--- src/rtl/uart_rx_deserializer_if.sv ---
// Receive-side UART bundle: oversample tick and serial line in, framed byte and status out.
interface uart_rx_deserializer_if #(
    parameter int unsigned DATA_BITS = 8
);
    logic                 en_rx;
    logic                 u_rx;
    logic [DATA_BITS-1:0] data_rx;
    logic                 rx_done;
    logic                 frame_err;
    logic                 rx_busy;

    modport master (
        output en_rx,
        output u_rx,
        input  data_rx,
        input  rx_done,
        input  frame_err,
        input  rx_busy
    );

    modport slave (
        input  en_rx,
        input  u_rx,
        output data_rx,
        output rx_done,
        output frame_err,
        output rx_busy
    );
endinterface

--- src/rtl/uart_rx_deserializer.sv ---
// UART receiver: synchronizes the line, validates the start bit at mid-bit,
// shifts in DATA_BITS LSB-first and checks the stop bit on oversample ticks.
module uart_rx_deserializer #(
    parameter int unsigned DATA_BITS  = 8,
    parameter int unsigned OVERSAMPLE = 16
) (
    input  logic                   clk,
    input  logic                   rst_n,
    uart_rx_deserializer_if.slave  rx_if
);
    localparam int unsigned TW = $clog2(OVERSAMPLE);
    localparam int unsigned BW = $clog2(DATA_BITS + 1);

    localparam logic [TW-1:0] HALF_M1  = TW'(OVERSAMPLE / 2 - 1);
    localparam logic [TW-1:0] FULL_M1  = TW'(OVERSAMPLE - 1);
    localparam logic [BW-1:0] LAST_BIT = BW'(DATA_BITS - 1);

    typedef enum logic [1:0] {
        IDLE  = 2'd0,
        START = 2'd1,
        DATA  = 2'd2,
        STOP  = 2'd3
    } state_t;

    state_t               r_state;
    logic [1:0]           r_sync;
    logic [TW-1:0]        r_tick;
    logic [BW-1:0]        r_bit;
    logic [DATA_BITS-1:0] r_shift;
    logic [DATA_BITS-1:0] r_data;
    logic                 r_done;
    logic                 r_ferr;
    logic                 r_armed;
    logic                 w_rx_s;

    assign w_rx_s = r_sync[1];

    always_ff @(posedge clk) begin
        if (!rst_n) begin
            r_state <= IDLE;
            r_sync  <= 2'b11;
            r_tick  <= '0;
            r_bit   <= '0;
            r_shift <= '0;
            r_data  <= '0;
            r_done  <= 1'b0;
            r_ferr  <= 1'b0;
            r_armed <= 1'b1;
        end else begin
            r_sync <= {r_sync[0], rx_if.u_rx};
            r_done <= 1'b0;
            r_ferr <= 1'b0;
            if (rx_if.en_rx) begin
                case (r_state)
                    IDLE: begin
                        // A failed stop disarms until the line is seen high again.
                        if (w_rx_s) begin
                            r_armed <= 1'b1;
                        end else if (r_armed) begin
                            r_state <= START;
                            r_tick  <= '0;
                        end
                    end
                    START: begin
                        if (r_tick == HALF_M1) begin
                            if (!w_rx_s) begin
                                r_state <= DATA;
                                r_tick  <= '0;
                                r_bit   <= '0;
                            end else begin
                                r_state <= IDLE;
                            end
                        end else begin
                            r_tick <= r_tick + TW'(1);
                        end
                    end
                    DATA: begin
                        if (r_tick == FULL_M1) begin
                            r_shift <= DATA_BITS'({w_rx_s, r_shift} >> 1);
                            r_tick  <= '0;
                            r_bit   <= r_bit + BW'(1);
                            if (r_bit == LAST_BIT) begin
                                r_state <= STOP;
                            end
                        end else begin
                            r_tick <= r_tick + TW'(1);
                        end
                    end
                    STOP: begin
                        if (r_tick == FULL_M1) begin
                            if (w_rx_s) begin
                                r_data <= r_shift;
                                r_done <= 1'b1;
                            end else begin
                                r_ferr  <= 1'b1;
                                r_armed <= 1'b0;
                            end
                            r_state <= IDLE;
                            r_tick  <= '0;
                        end else begin
                            r_tick <= r_tick + TW'(1);
                        end
                    end
                    default: r_state <= IDLE;
                endcase
            end
        end
    end

    assign rx_if.data_rx   = r_data;
    assign rx_if.rx_done   = r_done;
    assign rx_if.frame_err = r_ferr;
    assign rx_if.rx_busy   = (r_state != IDLE);
endmodule

--- src/flat_wrapper.sv ---
// flat-port wrapper written by rule: the top's interface ports become plain ports
module uart_rx_deserializer_flat 
#(
    parameter int unsigned DATA_BITS  = 8,
    parameter int unsigned OVERSAMPLE = 16
)
  (clk, rst_n, rx_if_en_rx, rx_if_u_rx, rx_if_data_rx, rx_if_rx_done, rx_if_frame_err, rx_if_rx_busy);
  uart_rx_deserializer_if #(.DATA_BITS(DATA_BITS)) rx_if_i ();
  input  logic clk;
  input  logic rst_n;
  input wire logic [$bits(rx_if_i.en_rx)-1:0] rx_if_en_rx;
  input wire logic [$bits(rx_if_i.u_rx)-1:0] rx_if_u_rx;
  output wire logic [$bits(rx_if_i.data_rx)-1:0] rx_if_data_rx;
  output wire logic [$bits(rx_if_i.rx_done)-1:0] rx_if_rx_done;
  output wire logic [$bits(rx_if_i.frame_err)-1:0] rx_if_frame_err;
  output wire logic [$bits(rx_if_i.rx_busy)-1:0] rx_if_rx_busy;
  assign rx_if_i.en_rx = rx_if_en_rx;
  assign rx_if_i.u_rx = rx_if_u_rx;
  assign rx_if_data_rx = rx_if_i.data_rx;
  assign rx_if_rx_done = rx_if_i.rx_done;
  assign rx_if_frame_err = rx_if_i.frame_err;
  assign rx_if_rx_busy = rx_if_i.rx_busy;
  uart_rx_deserializer #(.DATA_BITS(DATA_BITS), .OVERSAMPLE(OVERSAMPLE)) u_core (.clk(clk), .rst_n(rst_n), .rx_if(rx_if_i));
endmodule
--- config.mk ---
export PLATFORM = asap7
export DESIGN_NAME = uart_rx_deserializer_flat
export DESIGN_NICKNAME = d
export VERILOG_FILES = /design/src/rtl/uart_rx_deserializer_if.sv /design/src/rtl/uart_rx_deserializer.sv /design/src/flat_wrapper.sv
export SDC_FILE = /design/constraint.sdc
export NUM_CORES = 1
export LEC_CHECK = 0
export ABC_AREA = 1
export BUFFER_PORTS_ARGS = -buffer_cell BUFx3_ASAP7_75t_R
export CAP_MARGIN = 40
export CELL_PAD_IN_SITES_DETAIL_PLACEMENT = 1
export CELL_PAD_IN_SITES_GLOBAL_PLACEMENT = 1
export CORE_UTILIZATION = 50
export CORNER = BC
export CTS_BUF_LIST = BUFx2_ASAP7_75t_R
export DETAILED_ROUTE_END_ITERATION = 16
export HOLD_SLACK_MARGIN = 5.0
export PLACE_DENSITY_LB_ADDON = 0.1
export SYNTH_ARGS = -nofsm -noshare
export SYNTH_HDL_FRONTEND = slang
export SYNTH_SLANG_ARGS = --single-unit
--- constraint.sdc ---
# times in ps, capacitances in fF
create_clock -name clk -period 310 [get_ports clk]
set_clock_uncertainty 10 [all_clocks]
set_input_delay 62 -clock clk [delete_from_list [all_inputs] [get_ports clk]]
set_output_delay 62 -clock clk [all_outputs]
set_load 0.5 [all_outputs]
--- asap7_excerpts/config.mk ---
# Excerpt of asap7/config.mk
# A value set with ?= is a default, which the design's own settings replace.
export DONT_USE_CELLS          = *x1p*_ASAP7* *xp*_ASAP7*
export DONT_USE_CELLS          += SDF* ICG*
export IO_PLACER_H             ?= M4
export IO_PLACER_V             ?= M5
export PLACE_DENSITY ?= 0.60
export MIN_ROUTING_LAYER       ?= M2
export MIN_CLK_ROUTING_LAYER   ?= M4
export MAX_ROUTING_LAYER       ?= M7
--- asap7_excerpts/tech.lef ---
# Excerpt of asap7/lef/asap7_tech_1x_201209.lef
LAYER M2
  TYPE ROUTING ;
  DIRECTION HORIZONTAL ;
  WIDTH 0.018 ;
  PITCH 0.045 0.036 ;
END M2
LAYER M3
  TYPE ROUTING ;
  DIRECTION VERTICAL ;
  PITCH 0.036 ;
  WIDTH 0.018 ;
END M3
LAYER M4
  TYPE ROUTING ;
  DIRECTION HORIZONTAL ;
  PITCH 0.048 ;
  WIDTH 0.024 ;
END M4
LAYER M5
  TYPE ROUTING ;
  DIRECTION VERTICAL ;
  PITCH 0.048 ;
  WIDTH 0.024 ;
END M5
LAYER M6
  TYPE ROUTING ;
  DIRECTION HORIZONTAL ;
  PITCH 0.064 ;
  WIDTH 0.032 ;
END M6
LAYER M7
  TYPE ROUTING ;
  DIRECTION VERTICAL ;
  PITCH 0.064 ;
  WIDTH 0.032 ;
  TYPE ROUTING ;
  DIRECTION VERTICAL ;
END M7
# Excerpt of asap7/lef/asap7sc7p5t_28_R_1x_220121a.lef
SITE asap7sc7p5t
  CLASS CORE ;
  SIZE 0.054 BY 0.270 ;
END asap7sc7p5t
--- asap7_excerpts/setRC.tcl ---
# Excerpt of asap7/setRC.tcl
# Resistance in kohm and capacitance in fF, per um of wire. Final timing uses extracted values instead.
set_layer_rc -layer M2 -resistance 4.62311E-02 -capacitance 1.84542E-01
set_layer_rc -layer M3 -resistance 3.63251E-02 -capacitance 1.53955E-01
set_layer_rc -layer M4 -resistance 2.03083E-02 -capacitance 1.89434E-01
set_layer_rc -layer M5 -resistance 1.93005E-02 -capacitance 1.71593E-01
set_layer_rc -layer M6 -resistance 1.18619E-02 -capacitance 1.76146E-01
set_layer_rc -layer M7 -resistance 1.25311E-02 -capacitance 1.47030E-01
set_wire_rc -signal -resistance 3.23151E-02 -capacitance 1.73323E-01
set_wire_rc -clock -resistance 5.13971E-02 -capacitance 1.44549E-01
--- asap7_excerpts/cells.lib ---
/* Excerpt of the cell library that the flow read, with its values unchanged. Cells: for some kinds
   of gate, the type with the most instances after synthesis (run 1). It also covers part of the
   worst setup path after layout (run 1). Delay tables are given for some arcs of that path, cut to
   the rows and columns near its slews and loads. Units and nominal conditions, the same in each
   file, are given once. Everything else is left out. */
/* asap7/lib/NLDM/asap7sc7p5t_INVBUF_RVT_FF_nldm_220122.lib.gz */
library (asap7sc7p5t_INVBUF_RVT_FF_nldm_211120) {
  delay_model : table_lookup;
  capacitive_load_unit (1,ff);
  leakage_power_unit : "1pW";
  time_unit : "1ps";
  voltage_unit : "1V";
  nom_temperature : 0;
  nom_voltage : 0.77;
  operating_conditions (PVT_0P77V_0C) {
    process : 1;
    temperature : 0;
    voltage : 0.77;
  }
  lu_table_template (delay_template_7x7_x1) {
    variable_1 : input_net_transition;
    variable_2 : total_output_net_capacitance;
  }
  cell (BUFx3_ASAP7_75t_R) {
    area : 0.08748;
    pin (Y) {
      direction : output;
      function : "A";
      max_capacitance : 92.16;
      timing () {
        related_pin : "A";
        timing_sense : positive_unate;
        timing_type : combinational;
        cell_rise (delay_template_7x7_x1) {
          index_1 ("10, 20, 40");
          index_2 ("1.44, 2.88");
          values ( \
            "13.1278, 14.7776", \
            "15.8255, 17.495", \
            "19.397, 21.1285" \
          );
        }
      }
    }
    pin (A) {
      direction : input;
      capacitance : 0.693513;
    }
  }
  cell (INVx1_ASAP7_75t_R) {
    area : 0.04374;
    leakage_power () {
      value : 32.6162;
    }
    pin (Y) {
      direction : output;
      function : "!A";
      max_capacitance : 46.08;
    }
    pin (A) {
      direction : input;
      capacitance : 0.683716;
    }
  }
}
/* asap7/lib/NLDM/asap7sc7p5t_OA_RVT_FF_nldm_211120.lib.gz */
library (asap7sc7p5t_OA_RVT_FF_nldm_211120) {
  cell (OA21x2_ASAP7_75t_R) {
    area : 0.10206;
    leakage_power () {
      value : 118.393;
    }
    pin (Y) {
      direction : output;
      function : "(A1 * B) + (A2 * B)";
      max_capacitance : 92.16;
    }
    pin (A1) {
      direction : input;
      capacitance : 0.618357;
    }
    pin (A2) {
      direction : input;
      capacitance : 0.64849;
    }
    pin (B) {
      direction : input;
      capacitance : 0.636321;
    }
  }
}
/* asap7/lib/NLDM/asap7sc7p5t_SIMPLE_RVT_FF_nldm_211120.lib.gz */
library (asap7sc7p5t_SIMPLE_RVT_FF_nldm_250407) {
  lu_table_template (delay_template_7x7) {
    variable_1 : input_net_transition;
    variable_2 : total_output_net_capacitance;
  }
  cell (NAND2x2_ASAP7_75t_R) {
    area : 0.1458;
    pin (Y) {
      direction : output;
      function : "(!A) + (!B)";
      max_capacitance : 92.16;
      timing () {
        related_pin : "A";
        timing_sense : negative_unate;
        timing_type : combinational;
        cell_rise (delay_template_7x7) {
          index_1 ("20, 40, 80");
          index_2 ("5.76, 11.52");
          values ( \
            "18.7669, 26.515", \
            "24.8643, 33.517", \
            "33.5988, 44.9362" \
          );
        }
      }
    }
    pin (A) {
      direction : input;
      capacitance : 2.09909;
    }
    pin (B) {
      direction : input;
      capacitance : 2.22176;
    }
  }
}
/* asap7/lib/NLDM/asap7sc7p5t_SEQ_RVT_FF_nldm_220123.lib */
library (asap7sc7p5t_SEQ_RVT_FF_nldm_220123) {
  lu_table_template (delay_template_7x7) {
    variable_1 : input_net_transition;
    variable_2 : total_output_net_capacitance;
  }
  cell (DFFHQNx1_ASAP7_75t_R) {
    area : 0.2916;
    leakage_power () {
      value : 150.698;
    }
    pin (QN) {
      direction : output;
      function : "IQN";
      max_capacitance : 46.08;
      timing () {
        related_pin : "CLK";
        timing_sense : non_unate;
        timing_type : rising_edge;
        cell_fall (delay_template_7x7) {
          index_1 ("20, 40, 80");
          index_2 ("5.76, 11.52");
          values ( \
            "54.6668, 69.46", \
            "58.5865, 73.3693", \
            "63.7651, 78.5317" \
          );
        }
      }
    }
    pin (CLK) {
      direction : input;
      capacitance : 0.52201;
    }
    pin (D) {
      direction : input;
      capacitance : 0.62135;
    }
    ff (IQN,IQNN) {
      clocked_on : "CLK";
      next_state : "!D";
    }
  }
}
* Use of the excerpt's cells after synthesis (run 1)
Instances and area:
- INVx1 | count 32, area of all instances 1.400 um2
- DFFHQNx1 | count 31, area of all instances 9.040 um2
- OA21x2 | count 26, area of all instances 2.654 um2
- NAND2x2 | count 6, area of all instances 0.875 um2
- BUFx3 | count 1, area of all instances 0.087 um2
- types not in the excerpt (18) | count 117, area of all instances 11.868 um2
- all cells | count 213, area of all instances 25.923 um2

* Slew, load and delay along the final worst setup path (run 1)
Extracted parasitics: loads include the wires, and delays are computed at the effective capacitance, not at the whole load.
Start of the path: path kind register -> output, clock arrival at the launching flip-flop 36.7 ps
Arc by arc:
- DFFHQNx1 | timing arc CLK to QN, edge in and out rise to fall, wire delay to the input 0.0 ps, slew at the input 21.9 ps, load capacitance 10.73 fF, cell delay 67.1 ps, output arrival 103.8 ps
- NAND2x2 | timing arc A to Y, edge in and out fall to rise, wire delay to the input 1.2 ps, slew at the input 65.3 ps, load capacitance 6.77 fF, cell delay 31.9 ps, output arrival 136.9 ps
- BUFx3 | timing arc A to Y, edge in and out rise to rise, wire delay to the input 0.7 ps, slew at the input 38.1 ps, load capacitance 0.65 fF, cell delay 18.1 ps, output arrival 155.7 ps
End of the path: arrival time 155.8 ps, required time 238.0 ps, path slack 82.2 ps

==> results of run 1 <==
-- kinds of logic after synthesis --
kind of cell / Yosys count
flops: 31
xor+xnor: 2
simple gates: 71
compound gates: 65
buf+inv: 44
-- state kept, by name, indices dropped and copies added (netlist names) --
signal,cells
u_core.r_state,2
u_core.r_armed,1
u_core.rx_if.rx_done,1
u_core.rx_if.frame_err,1
u_core.r_shift,8
u_core.r_sync,2
u_core.r_tick,4
u_core.rx_if.data_rx,8
u_core.r_bit,4
-- area by class of cell --
| type | instances | area (um2) | share of cell area |
|---|---|---|---|
| clock buffer | 5 | 0.3645 | 0.01272 |
| clock inverter | 3 | 0.1895 | 0.006612 |
| inverter | 37 | 1.779 | 0.06205 |
| multi-input combinational | 138 | 14.46 | 0.5046 |
| sequential | 31 | 9.040 | 0.3154 |
| tap | 52 | 1.516 | 0.05290 |
| timing repair buffer | 15 | 1.312 | 0.04578 |
-- power by group through the flow --
stage / clock network [mW] / registers (mW) / logic [mW]
floorplan: 0 / 0.158 / 0.0217
global placement: 0 / 0.159 / 0.0234
detailed placement: 0 / 0.159 / 0.0237
CTS: 0.0827 / 0.153 / 0.0238
global route: 0.0872 / 0.153 / 0.0247
finish: 0.0820 / 0.153 / 0.0236
-- per-layer routing --
layer | up-vias | routed length (um)
M1 | 706 | -
M2 | 925 | 176
M3 | 41 | 241
M4 | 16 | 19
M5 | 0 | 12
M6 | 0 | 0
M7 | - | 0
-- stage by stage --
step / hold WS [ps] / instance area (um2) / setup slack (ps) / cells
2_1_floorplan: 20.38 / 25.92 / 115.2 / 213
3_3_place_gp: 21.73 / 28.11 / 96.89 / 273
3_5_place_dp: 21.78 / 28.11 / 95.80 / 273
4_1_cts: 19.85 / 28.66 / 81.62 / 281
5_1_grt: 19.62 / 28.66 / 75.75 / 281
6_report: 19.58 / 28.66 / 82.21 / 281
-- worst max path at each step --
| stage | to | depth (start not counted) | from |
|---|---|---|---|
| after floorplan | u_core.r_bit[0]$_SDFFE_PN0P_ | 8 | u_core.r_tick[0]$_SDFFE_PN0P_ |
| after global routing | rx_if_rx_busy | 2 | u_core.r_state[1]$_SDFFE_PN0P_ |
| after global placement | u_core.r_bit[1]$_SDFFE_PN0P_ | 4 | rst_n |
| after detailed placement | u_core.r_bit[1]$_SDFFE_PN0P_ | 4 | rst_n |
| final | rx_if_rx_busy | 2 | u_core.r_state[1]$_SDFFE_PN0P_ |
| after CTS | rx_if_rx_busy | 2 | u_core.r_state[1]$_SDFFE_PN0P_ |
-- Yosys cell counts --
cell type              n
INVx6_ASAP7_75t_R      1
OA21x2_ASAP7_75t_R    26
NAND3x1_ASAP7_75t_R    4
AOI21x1_ASAP7_75t_R   22
DFFHQNx1_ASAP7_75t_R  31
OR2x2_ASAP7_75t_R      1
INVx2_ASAP7_75t_R      2
OAI21x1_ASAP7_75t_R   13
NOR2x1_ASAP7_75t_R    19
BUFx4f_ASAP7_75t_R     1
AND3x1_ASAP7_75t_R    11
NAND2x2_ASAP7_75t_R    6
AO21x1_ASAP7_75t_R     4
BUFx3_ASAP7_75t_R      1
BUFx6f_ASAP7_75t_R     1
NAND2x1_ASAP7_75t_R   23
INVx1_ASAP7_75t_R     32
BUFx2_ASAP7_75t_R      4
NOR2x2_ASAP7_75t_R     3
INVx3_ASAP7_75t_R      2
XNOR2x2_ASAP7_75t_R    2
AND4x2_ASAP7_75t_R     1
AND2x2_ASAP7_75t_R     3
-- worst max-delay path: stages (launching register included) --
cell	delay [ps]
DFFHQNx1_ASAP7_75t_R	67
NAND2x2_ASAP7_75t_R	32
BUFx3_ASAP7_75t_R	18
==> flow_summary_export.csv, run 1 <==
group,metric,value,unit
outcome,outcome,"finished, final reports clean",
placement,finalWeightedCongestion,0.5304,
logic_synthesis,post_synth_main_area_contributors,"DFFHQNx1_ASAP7_75t_R (35%), OA21x2_ASAP7_75t_R (10%), AOI21x1_ASAP7_75t_R (9.9%)",
power,report.power.total,0.2588,mW
route,drcViolationCount,0,
timing,layout_worst_path_cycle_share,0.7348,
critical_path,worstRegToRegCells,7,
cells_and_area,insertedDiodeCount,0,
die,fp.dieH,9.200,um
timing,worstMarginPinSlew,131.2,ps
cells_and_area,layout_commonest_cell,"INVx1_ASAP7_75t_R",
route,wl_per_cell,1.598,um
critical_path,worst_setup_path_start_kind,"flip-flop",
critical_path,kind_of_capture_point_of_the_worst_setup_path,"output port",
hold_path,hp-class,"reg -> reg",
clock_network,clock_tree.buffer_depth,2,
logic_synthesis,synth.avg_cell_area,0.1217,um2
power,p_int,0.1844,mW
critical_path,critPathMaxFanout,6,
cells_and_area,mostFrequentLayoutCells,"INVx1_ASAP7_75t_R (32), DFFHQNx1_ASAP7_75t_R (31), OA21x2_ASAP7_75t_R (26), NAND2x1_ASAP7_75t_R (23), AOI21x1_ASAP7_75t_R (22)",
placement,buffers_on_ports,14,
die,die-width,9.200,um
critical_path,crit_arrival,156,ps
die,rows,26,
logic_synthesis,postSynthRegisterBits,31,
critical_path,r2r_end,"u_core.r_bit[0]$_SDFFE_PN0P_",
timing,setup_tns,0,ps
global_routing,largest_net_degree_at_the_start_of_global_routing,19,
logic_synthesis,netlist-cell-type-count,23,
critical_path,timing.rr.start,"u_core.r_state[0]$_SDFFE_PN0P_",
timing,grt_setup_unrepaired,"false",
clock_network,cts_tree,"built",
clock_network,h-tree-depth,2,
die,io_pins,15,
timing,finalMaxSlewViolations,0,
logic_synthesis,largest_family_of_logic_cells_by_synthesized_area,"compound AO/OA/AOI/OAI gates",
hold_path,hold-path-endpoint,"u_core.r_sync[1]$_SDFF_PN1_",
critical_path,setup.worst_path.class,"reg -> out",
job,max-cap-violations,0,
cells_and_area,layout-drive-gt1-share,0.3057,
logic_synthesis,synth-seq-area-share,0.3487,
timing,max_slew_margin,0.5899,
critical_path,reg2reg_slack,101,ps
hold_path,hold_start,"u_core.r_sync[0]$_SDFF_PN1_",
critical_path,worstPathRequired,238,ps
global_routing,global_route_m2_utilization,0.1396,
global_routing,gr_util_all_layers,0.07137,
logic_synthesis,synth-xor-area-share,0.01237,
clock_network,post_cts_resized,0,
logic_synthesis,synth-warning-count,1,
cells_and_area,final.fill_count,385,
logic_synthesis,synth_compound_gate_area_share,0.2733,
logic_synthesis,post_synth_instance_area,25.92,um2
global_routing,grt.overflow.total,0,
clock_network,postCtsSetupRepairBufs,0,
route,route.antenna.remaining_nets,0,
route,drt-total-wl,449,um
power,p_sw,0.07439,mW
route,drt_first_iter_violations,15,
global_routing,grt.m3_usage,0.1573,
power,power.share.clock,0.317,
die,initial_cell_density_of_the_core,0.5181,
logic_synthesis,yosysTopAreaCell,"DFFHQNx1_ASAP7_75t_R",
route,drt_first_pass_iters,2,
placement,dp_hpwl,359.3,um
die,fp.coreArea,50.04,um2
clock_network,clock-root-buffer,"BUFx2_ASAP7_75t_R",
route,detailroute.via_count,1688,
power,power_leakage,18.00,nW
clock_network,clkSlewWorstSetupHoldPaths,24,ps
power,comb_power_share,0.091,
hold_path,worstHoldPathCells,1,
global_routing,gr-usage-m4,0.02473,
logic_synthesis,synthesis.nets,217,
clock_network,clock-sinks,31,
power,irDropWorstVdd,1526,uV
cells_and_area,final_nets,232,
cells_and_area,final_core_utilization,0.5728,
clock_network,cts-buffers-inserted,5,
clock_network,cts_hold_buf,0,
power,flop_pwr_share,0.592,
global_routing,grt_pass1_wl,776,um
cells_and_area,syn_to_final_growth,10.57,%
global_routing,vias_in_the_first_global_route,1736,
timing,setup_viol_count_final,0,
die,die_area,84.64,um2
logic_synthesis,yosysTopAreaCellShare,0.3487,
timing,period_minus_slack,227.8,ps
timing,hold_viol_final,0,
power,power-per-cell-area,9028,nW/um2
logic_synthesis,synthAdderAreaFrac,0,
logic_synthesis,post_synthesis_simple_gate_area_fraction,0.2722,
route,vias_per_instance,6.007,
timing,clock.fmax,4.390,GHz
clock_network,clkLatencyLatePin,37,ps
power,power.share.switching,0.2875,
logic_synthesis,netlist_instances,213,
global_routing,gr-max-usage-layer,"M3",
(Power assumes the default switching activity.)
==> inputs of run 2 (changes only) <==
--- a/config.mk
+++ b/config.mk
@@ -5,12 +5,12 @@
 export SDC_FILE = /design/constraint.sdc
 export NUM_CORES = 1
 export LEC_CHECK = 0
-export ABC_AREA = 1
+export ABC_AREA = 0
 export BUFFER_PORTS_ARGS = -buffer_cell BUFx3_ASAP7_75t_R
 export CAP_MARGIN = 40
 export CELL_PAD_IN_SITES_DETAIL_PLACEMENT = 1
 export CELL_PAD_IN_SITES_GLOBAL_PLACEMENT = 1
-export CORE_UTILIZATION = 50
+export CORE_UTILIZATION = 43
 export CORNER = BC
 export CTS_BUF_LIST = BUFx2_ASAP7_75t_R
 export DETAILED_ROUTE_END_ITERATION = 16
==> constraint.sdc (replaced) <==
# times in ps, capacitances in fF
create_clock -name clk -period 190 [get_ports clk]
set_clock_uncertainty 10 [all_clocks]
set_input_delay 38 -clock clk [delete_from_list [all_inputs] [get_ports clk]]
set_output_delay 38 -clock clk [all_outputs]
set_load 0.5 [all_outputs]
==> run 2 against run 1 <==
Against the previous run: the flow now finishes with violations (negative setup slack); largest power group unchanged; global-route usage down 0.69 points; non-clock buffer count up 28; register-to-register slack worse by 110 ps; critical path type is now reg -> reg; worst setup slack worse by 88 ps; combinational power down 15%; first-iteration DRC count up 47%.
==> flow_summary_export.csv, run 2 <==
group,metric,value,unit
logic_synthesis,post_synth_main_area_contributors,"DFFHQNx1_ASAP7_75t_R (43%), OA211x2_ASAP7_75t_R (13%), NAND2x1_ASAP7_75t_R (8.3%)",
logic_synthesis,yosysTopAreaCellShare,0.4300,
cells_and_area,final_nets,208,
timing,period_minus_slack,195.4,ps
clock_network,clock-root-buffer,"BUFx2_ASAP7_75t_R",
timing,clock.fmax,5.117,GHz
logic_synthesis,synth-seq-area-share,0.4300,
logic_synthesis,most_common_flop_cell_mapped_by_yosys,"DFFHQNx1_ASAP7_75t_R",
hold_path,hp-class,"in -> reg",
clock_network,clock_tree.buffer_depth,2,
timing,setup_tns,-33.98,ps
cells_and_area,syn_to_final_growth,26.98,%
timing,final_critical_path_setup_slack,-5.414,ps
placement,dp_hpwl,280.4,um
logic_synthesis,netlist_instances,164,
global_routing,grt.overflow.total,0,
die,initial_cell_density_of_the_core,0.4471,
die,rows,25,
critical_path,worst_setup_path_start_kind,"flip-flop",
die,io_pins,15,
cells_and_area,mostFrequentLayoutCells,"BUFx3_ASAP7_75t_R (34), DFFHQNx1_ASAP7_75t_R (30), INVx1_ASAP7_75t_R (29), OA211x2_ASAP7_75t_R (23), NAND2x1_ASAP7_75t_R (13)",
clock_network,clock-sinks,31,
logic_synthesis,most_used_standard_cell_by_instance_count_after_synthesis,"DFFHQNx1_ASAP7_75t_R",
logic_synthesis,synth.avg_cell_area,0.1282,um2
route,wl_per_cell,1.579,um
power,power_leakage,20.18,nW
logic_synthesis,netlist_top_cells_count,"DFFHQNx1_ASAP7_75t_R (31), INVx1_ASAP7_75t_R (29), OA211x2_ASAP7_75t_R (23), NAND2x1_ASAP7_75t_R (20), AO21x1_ASAP7_75t_R (7)",
route,m2Wirelength,160,um
power,irDropWorstVdd,2932,uV
timing,max_slew_margin,0.8483,
die,die_area,80.86,um2
route,vias_per_instance,5.870,
timing,hold_viol_final,0,
critical_path,critPathMaxFanout,4,
route,route.antenna.remaining_nets,0,
timing,finalMaxSlewViolations,0,
die,fp.dieH,8.992,um
route,detailroute.via_count,1491,
critical_path,worstPathRequired,209,ps
outcome,violations,"negative setup slack",
clock_network,cts-buffers-inserted,5,
route,routed_m3_length,211,um
die,die-width,8.992,um
logic_synthesis,synth-warning-count,1,
timing,setup_viol_count_final,16,
job,max-cap-violations,0,
critical_path,setup.worst_path.class,"reg -> reg",
cells_and_area,insertedDiodeCount,0,
route,drt-total-wl,401,um
cells_and_area,layout-drive-gt1-share,0.4755,
cells_and_area,ff_latch_area,9.054,um2
global_routing,largest_net_degree_at_the_start_of_global_routing,31,
die,fp.coreArea,47.02,um2
route,drt_first_iter_violations,22,
clock_network,clkSlewWorstSetupHoldPaths,21,ps
logic_synthesis,ys_async_rst_share,0,
outcome,outcome,"complete, but fails checks",
critical_path,critical_path.cell_chain,"OR3x1 -> OR3x2 -> OR4x1 -> BUFx3 -> NAND2x1 -> OA211x2",
logic_synthesis,netlist-cell-type-count,27,
logic_synthesis,synthesis.nets,168,
critical_path,cpMaxStageDelayCell,"DFFHQNx1_ASAP7_75t_R",
timing,worstMarginPinSlew,48.55,ps
logic_synthesis,yosysTopAreaCell,"DFFHQNx1_ASAP7_75t_R",
logic_synthesis,postSynthRegisterBits,31,
cells_and_area,multiInputGateArea,10.25,um2
critical_path,crit_arrival,215,ps
logic_synthesis,post_synth_instance_area,21.02,um2
placement,buffers_on_ports,14,
global_routing,grt_pass1_wl,644,um
critical_path,critical_path.max_stage_delay,41,ps
global_routing,vias_in_the_first_global_route,1475,
route,routed-wl-m4,21,um
cells_and_area,layout_commonest_cell,"BUFx3_ASAP7_75t_R",
timing,grt_setup_unrepaired,"true",
placement,finalWeightedCongestion,0.5044,
global_routing,gr_util_all_layers,0.06446,
cells_and_area,final.fill_count,341,
clock_network,cts_tree,"built",
timing,layout_worst_path_cycle_share,1.028,
timing,hold_slack,13.35,ps
power,power-per-cell-area,14580,nW/um2
clock_network,clkLatencyLatePin,36,ps
clock_network,h-tree-depth,2,
route,drt_first_pass_iters,3,
critical_path,kind_of_capture_point_of_the_worst_setup_path,"flip-flop",
route,drcViolationCount,0,
==> run 2: cell types whose count changed in the layout (fill, tap and decap cells not counted), moves of 9 or more <==
cell	before	now
AND3x1_ASAP7_75t_R	11	2
AOI21x1_ASAP7_75t_R	22	2
OA211x2_ASAP7_75t_R	0	23
OAI21x1_ASAP7_75t_R	13	4
BUFx3_ASAP7_75t_R	15	34
OA21x2_ASAP7_75t_R	26	5
NOR2x1_ASAP7_75t_R	19	4
NAND2x1_ASAP7_75t_R	23	13
==> run 2: layer usage <==
layer,track usage,up-vias,share of wire
M7,0,-,0
M6,0,0,0
M5,0.01319,0,0.017
M4,0.02623,13,0.052
M3,0.1376,29,0.53
M2,0.1336,818,0.40
M1,-,631,-
==> run 2: power breakdown <==
group | internal, mW | switching [mW]
Combinational | 0.00921 | 0.0107
Clock | 0.0390 | 0.0844
Sequential | 0.245 | 0.000649
Total | 0.293 | 0.0958
==> run 2: final timing paths <==
path                            cells after the start                                    to                          start  slack (ps)
worst min register to register                      1           u_core.r_sync[1]$_SDFF_PN1_    u_core.r_sync[0]$_SDFF_PN1_          21
worst min-delay path                                2           u_core.r_sync[1]$_SDFF_PN1_                          rst_n          13
worst max register to register                      6  u_core.rx_if.data_rx[1]$_SDFFE_PN0P_  u_core.r_tick[1]$_SDFFE_PN0P_          -5
worst max-delay path                                6  u_core.rx_if.data_rx[1]$_SDFFE_PN0P_  u_core.r_tick[1]$_SDFFE_PN0P_          -5
==> run 2: metrics by stage <==
| stage | utilization | cells | total power [mW] | worst slack [ps] | area (um2) |
|---|---|---|---|---|---|
| after floorplan | - | 164 | 0.2681 | -38.12 | 21.61 |
| after detailed placement | 0.5274 | 237 | 0.2743 | -12.01 | 24.80 |
| final | 0.5678 | 254 | 0.3891 | -5.414 | 26.70 |
| after global placement | 0.5274 | 237 | 0.2740 | -10.23 | 24.80 |
| after global routing | 0.5678 | 254 | 0.3977 | -7.954 | 26.70 |
| after CTS | 0.5563 | 251 | 0.3911 | -5.377 | 26.16 |
==> run 2: layout make-up <==
type                            count  area share
Clock buffer                        5     0.01365
Clock inverter                      2    0.004369
Inverter                           29     0.04751
Multi-Input combinational cell     94      0.3839
Sequential cell                    31      0.3392
Tap cell                           50     0.05461
Timing Repair Buffer               43      0.1567
==> run 2: cell families after synthesis <==
logic type | after synthesis | synth area share
flops | 31 | 0.4300
xor+xnor | 1 | 0.007628
buf+inv | 39 | 0.1123
compound gates | 44 | 0.2344
simple gates | 49 | 0.2157
==> run 2: critical path: cells and delay by family, from the launching register on <==
kind	cells	cell delay, ps
flip-flops	1	41
buffers and inverters	1	22
AND/OR/NAND/NOR	4	94
AO/OA/AOI/OAI	1	20
==> run 2: what timing repair did <==
action | CTS | global route
gates cloned | 2 | 1
endpoints found under the hold margin | 1 | 0
resized for setup | 8 | 4
pin swaps | 15 | 12
endpoints found under the setup margin | 13 | 21
setup buffers | 4 | 3
hold buffers | 1 | 0
==> inputs of run 3 (changes only) <==
--- a/config.mk
+++ b/config.mk
@@ -10,7 +10,7 @@
 export CAP_MARGIN = 40
 export CELL_PAD_IN_SITES_DETAIL_PLACEMENT = 1
 export CELL_PAD_IN_SITES_GLOBAL_PLACEMENT = 1
-export CORE_UTILIZATION = 43
+export CORE_UTILIZATION = 50
 export CORNER = BC
 export CTS_BUF_LIST = BUFx2_ASAP7_75t_R
 export DETAILED_ROUTE_END_ITERATION = 16
==> constraint.sdc (replaced) <==
# times in ps, capacitances in fF
create_clock -name clk -period 250 [get_ports clk]
set_clock_uncertainty 10 [all_clocks]
set_input_delay 50 -clock clk [delete_from_list [all_inputs] [get_ports clk]]
set_output_delay 50 -clock clk [all_outputs]
set_load 0.5 [all_outputs]
==> run 3 against run 2 <==
Against the previous run: the run now ends clean; first-iteration DRC count is 18% lower; sequential share of layout area is 4.4 points higher; utilization is 2.3 points higher; clock power is 17% lower; critical path depth is 3 lower; sequential cell count stayed put; power is 23% lower; combinational power is 45% lower; global-route usage is 0.61 points higher; cell count is 10% lower; largest cell class unchanged.
==> flow_summary_export.csv, run 3 (synthesis gave the netlist of run 2 again) <==
group,metric,value,unit
global_routing,grt_pass1_wl,618,um
timing,finalMaxSlewViolations,0,
clock_network,clkSlewWorstSetupHoldPaths,21,ps
power,irDropWorstVdd,3680,uV
route,drt_first_iter_violations,18,
global_routing,gr_util_all_layers,0.07053,
clock_network,clock-sinks,31,
clock_network,clock-root-buffer,"BUFx2_ASAP7_75t_R",
power,power.share.clock,0.339,
die,fp.dieH,8.484,um
job,max-cap-violations,0,
critical_path,critPathMaxFanout,12,
clock_network,cts_tree,"built",
global_routing,vias_in_the_first_global_route,1370,
timing,setup_tns,0,ps
timing,grt_setup_unrepaired,"false",
critical_path,cpMaxStageDelayCell,"DFFHQNx1_ASAP7_75t_R",
clock_network,cts_hold_buf,0,
power,flop_pwr_share,0.625,
timing,clock.fmax,4.523,GHz
critical_path,reg2reg_slack,32,ps
critical_path,worst_setup_path_start_kind,"flip-flop",
power,p_sw,0.07139,mW
critical_path,critical_path.max_stage_delay,67,ps
hold_path,worstHoldPathCells,2,
die,initial_cell_density_of_the_core,0.5269,
placement,buffers_on_ports,14,
die,die_area,71.98,um2
hold_path,hold-path-endpoint,"u_core.r_sync[0]$_SDFF_PN1_",
timing,period_minus_slack,221.1,ps
power,comb_power_share,0.036,
die,rows,23,
clock_network,post_cts_resized,0,
timing,worstMarginPinSlew,73.54,ps
clock_network,clkLatencyLatePin,37,ps
clock_network,cts-buffers-inserted,5,
critical_path,worstPathRequired,190,ps
placement,finalWeightedCongestion,0.4784,
timing,setup_viol_count_final,0,
cells_and_area,syn_to_final_growth,12.21,%
timing,hold_viol_final,0,
global_routing,grt.overflow.total,0,
global_routing,largest_net_degree_at_the_start_of_global_routing,31,
critical_path,worstRegToRegCells,6,
power,power_leakage,15.15,nW
critical_path,timing.rr.start,"u_core.r_tick[0]$_SDFFE_PN0P_",
power,power.share.switching,0.2374,
clock_network,postCtsSetupRepairBufs,0,
critical_path,r2r_end,"u_core.r_bit[3]$_SDFFE_PN0P_",
timing,max_slew_margin,0.7702,
route,drt_first_pass_iters,2,
cells_and_area,final_nets,185,
die,die-width,8.484,um
critical_path,setup.worst_path.class,"reg -> out",
critical_path,critical_path.top_delay_family,"flip-flops",
route,drt-total-wl,357,um
cells_and_area,mostFrequentLayoutCells,"DFFHQNx1_ASAP7_75t_R (31), INVx1_ASAP7_75t_R (29), OA211x2_ASAP7_75t_R (23), NAND2x1_ASAP7_75t_R (20), BUFx3_ASAP7_75t_R (20)",
power,power-per-cell-area,12750,nW/um2
clock_network,clock_tree.buffer_depth,2,
critical_path,crit_arrival,161,ps
timing,layout_worst_path_cycle_share,0.8844,
cells_and_area,insertedDiodeCount,0,
power,p_int,0.2293,mW
critical_path,cp_num_buf_inv,2,
critical_path,critical_path.cell_chain,"NAND2x1 -> BUFx3 -> BUFx3",
timing,hold_slack,14.12,ps
cells_and_area,layout_commonest_cell,"DFFHQNx1_ASAP7_75t_R",
hold_path,hp-class,"in -> reg",
route,route.antenna.remaining_nets,0,
cells_and_area,layout-drive-gt1-share,0.3571,
clock_network,h-tree-depth,2,
route,drcViolationCount,0,
die,fp.coreArea,39.91,um2
route,vias_per_instance,6.026,
critical_path,cp_most_frequent_cell,"BUFx3_ASAP7_75t_R",
outcome,outcome,"finished, final reports clean",
hold_path,hold_start,"rx_if_u_rx",
critical_path,kind_of_capture_point_of_the_worst_setup_path,"output port",
route,wl_per_cell,1.566,um
placement,dp_hpwl,265.5,um
die,io_pins,15,
route,detailroute.via_count,1374,
[run 3: worst max-delay path by stage]
stage | from | end | slack [ps] | cells past startpoint
after floorplan | u_core.r_tick[0]$_SDFFE_PN0P_ | u_core.rx_if.data_rx[6]$_SDFFE_PN0P_ | 20 | 8
after global routing | u_core.r_state[0]$_SDFFE_PN0P_ | rx_if_rx_busy | 20 | 3
after detailed placement | u_core.r_tick[0]$_SDFFE_PN0P_ | u_core.r_bit[3]$_SDFFE_PN0P_ | 29 | 6
after CTS | u_core.r_state[0]$_SDFFE_PN0P_ | rx_if_rx_busy | 28 | 3
after global placement | u_core.r_tick[0]$_SDFFE_PN0P_ | u_core.r_bit[3]$_SDFFE_PN0P_ | 33 | 6
final | u_core.r_state[0]$_SDFFE_PN0P_ | rx_if_rx_busy | 29 | 3
[run 3: power by group through the flow]
stage	Combinational [mW]	Sequential (mW)	Clock [mW]
2_1_floorplan	0.00873	0.195	0
3_3_place_gp	0.0109	0.195	0
3_5_place_dp	0.0109	0.195	0
4_1_cts	0.0110	0.188	0.104
5_1_grt	0.0115	0.188	0.110
6_report	0.0110	0.188	0.102
[run 3: layer usage]
metal	track usage	wire [um]	vias up
M7	0	0	-
M6	0	0	0
M5	0.03000	15	0
M4	0.02918	21	14
M3	0.1464	180	49
M2	0.1383	139	725
M1	-	-	586
[run 3: per-stage QoR]
stage / cell area (um2) / instances / power, mW / setup slack [ps] / utilization
after global placement: 23.02 / 220 / 0.2063 / 33.13 / 0.5769
after CTS: 23.59 / 228 / 0.3032 / 27.52 / 0.5912
after detailed placement: 23.02 / 220 / 0.2064 / 28.76 / 0.5769
after global routing: 23.59 / 228 / 0.3089 / 19.80 / 0.5912
after floorplan: 21.02 / 164 / 0.2034 / 19.76 / -
final: 23.59 / 228 / 0.3007 / 28.89 / 0.5912
[run 3: layout make-up]
type / count / area [um2]
Sequential cell: 31 / 9.040
Multi-Input combinational cell: 94 / 9.623
Timing Repair Buffer: 20 / 1.750
Inverter: 29 / 1.268
Fill cell: 311 / 16.32
Tap cell: 46 / 1.341
Clock inverter: 1 / 0.05832
Clock buffer: 7 / 0.5103
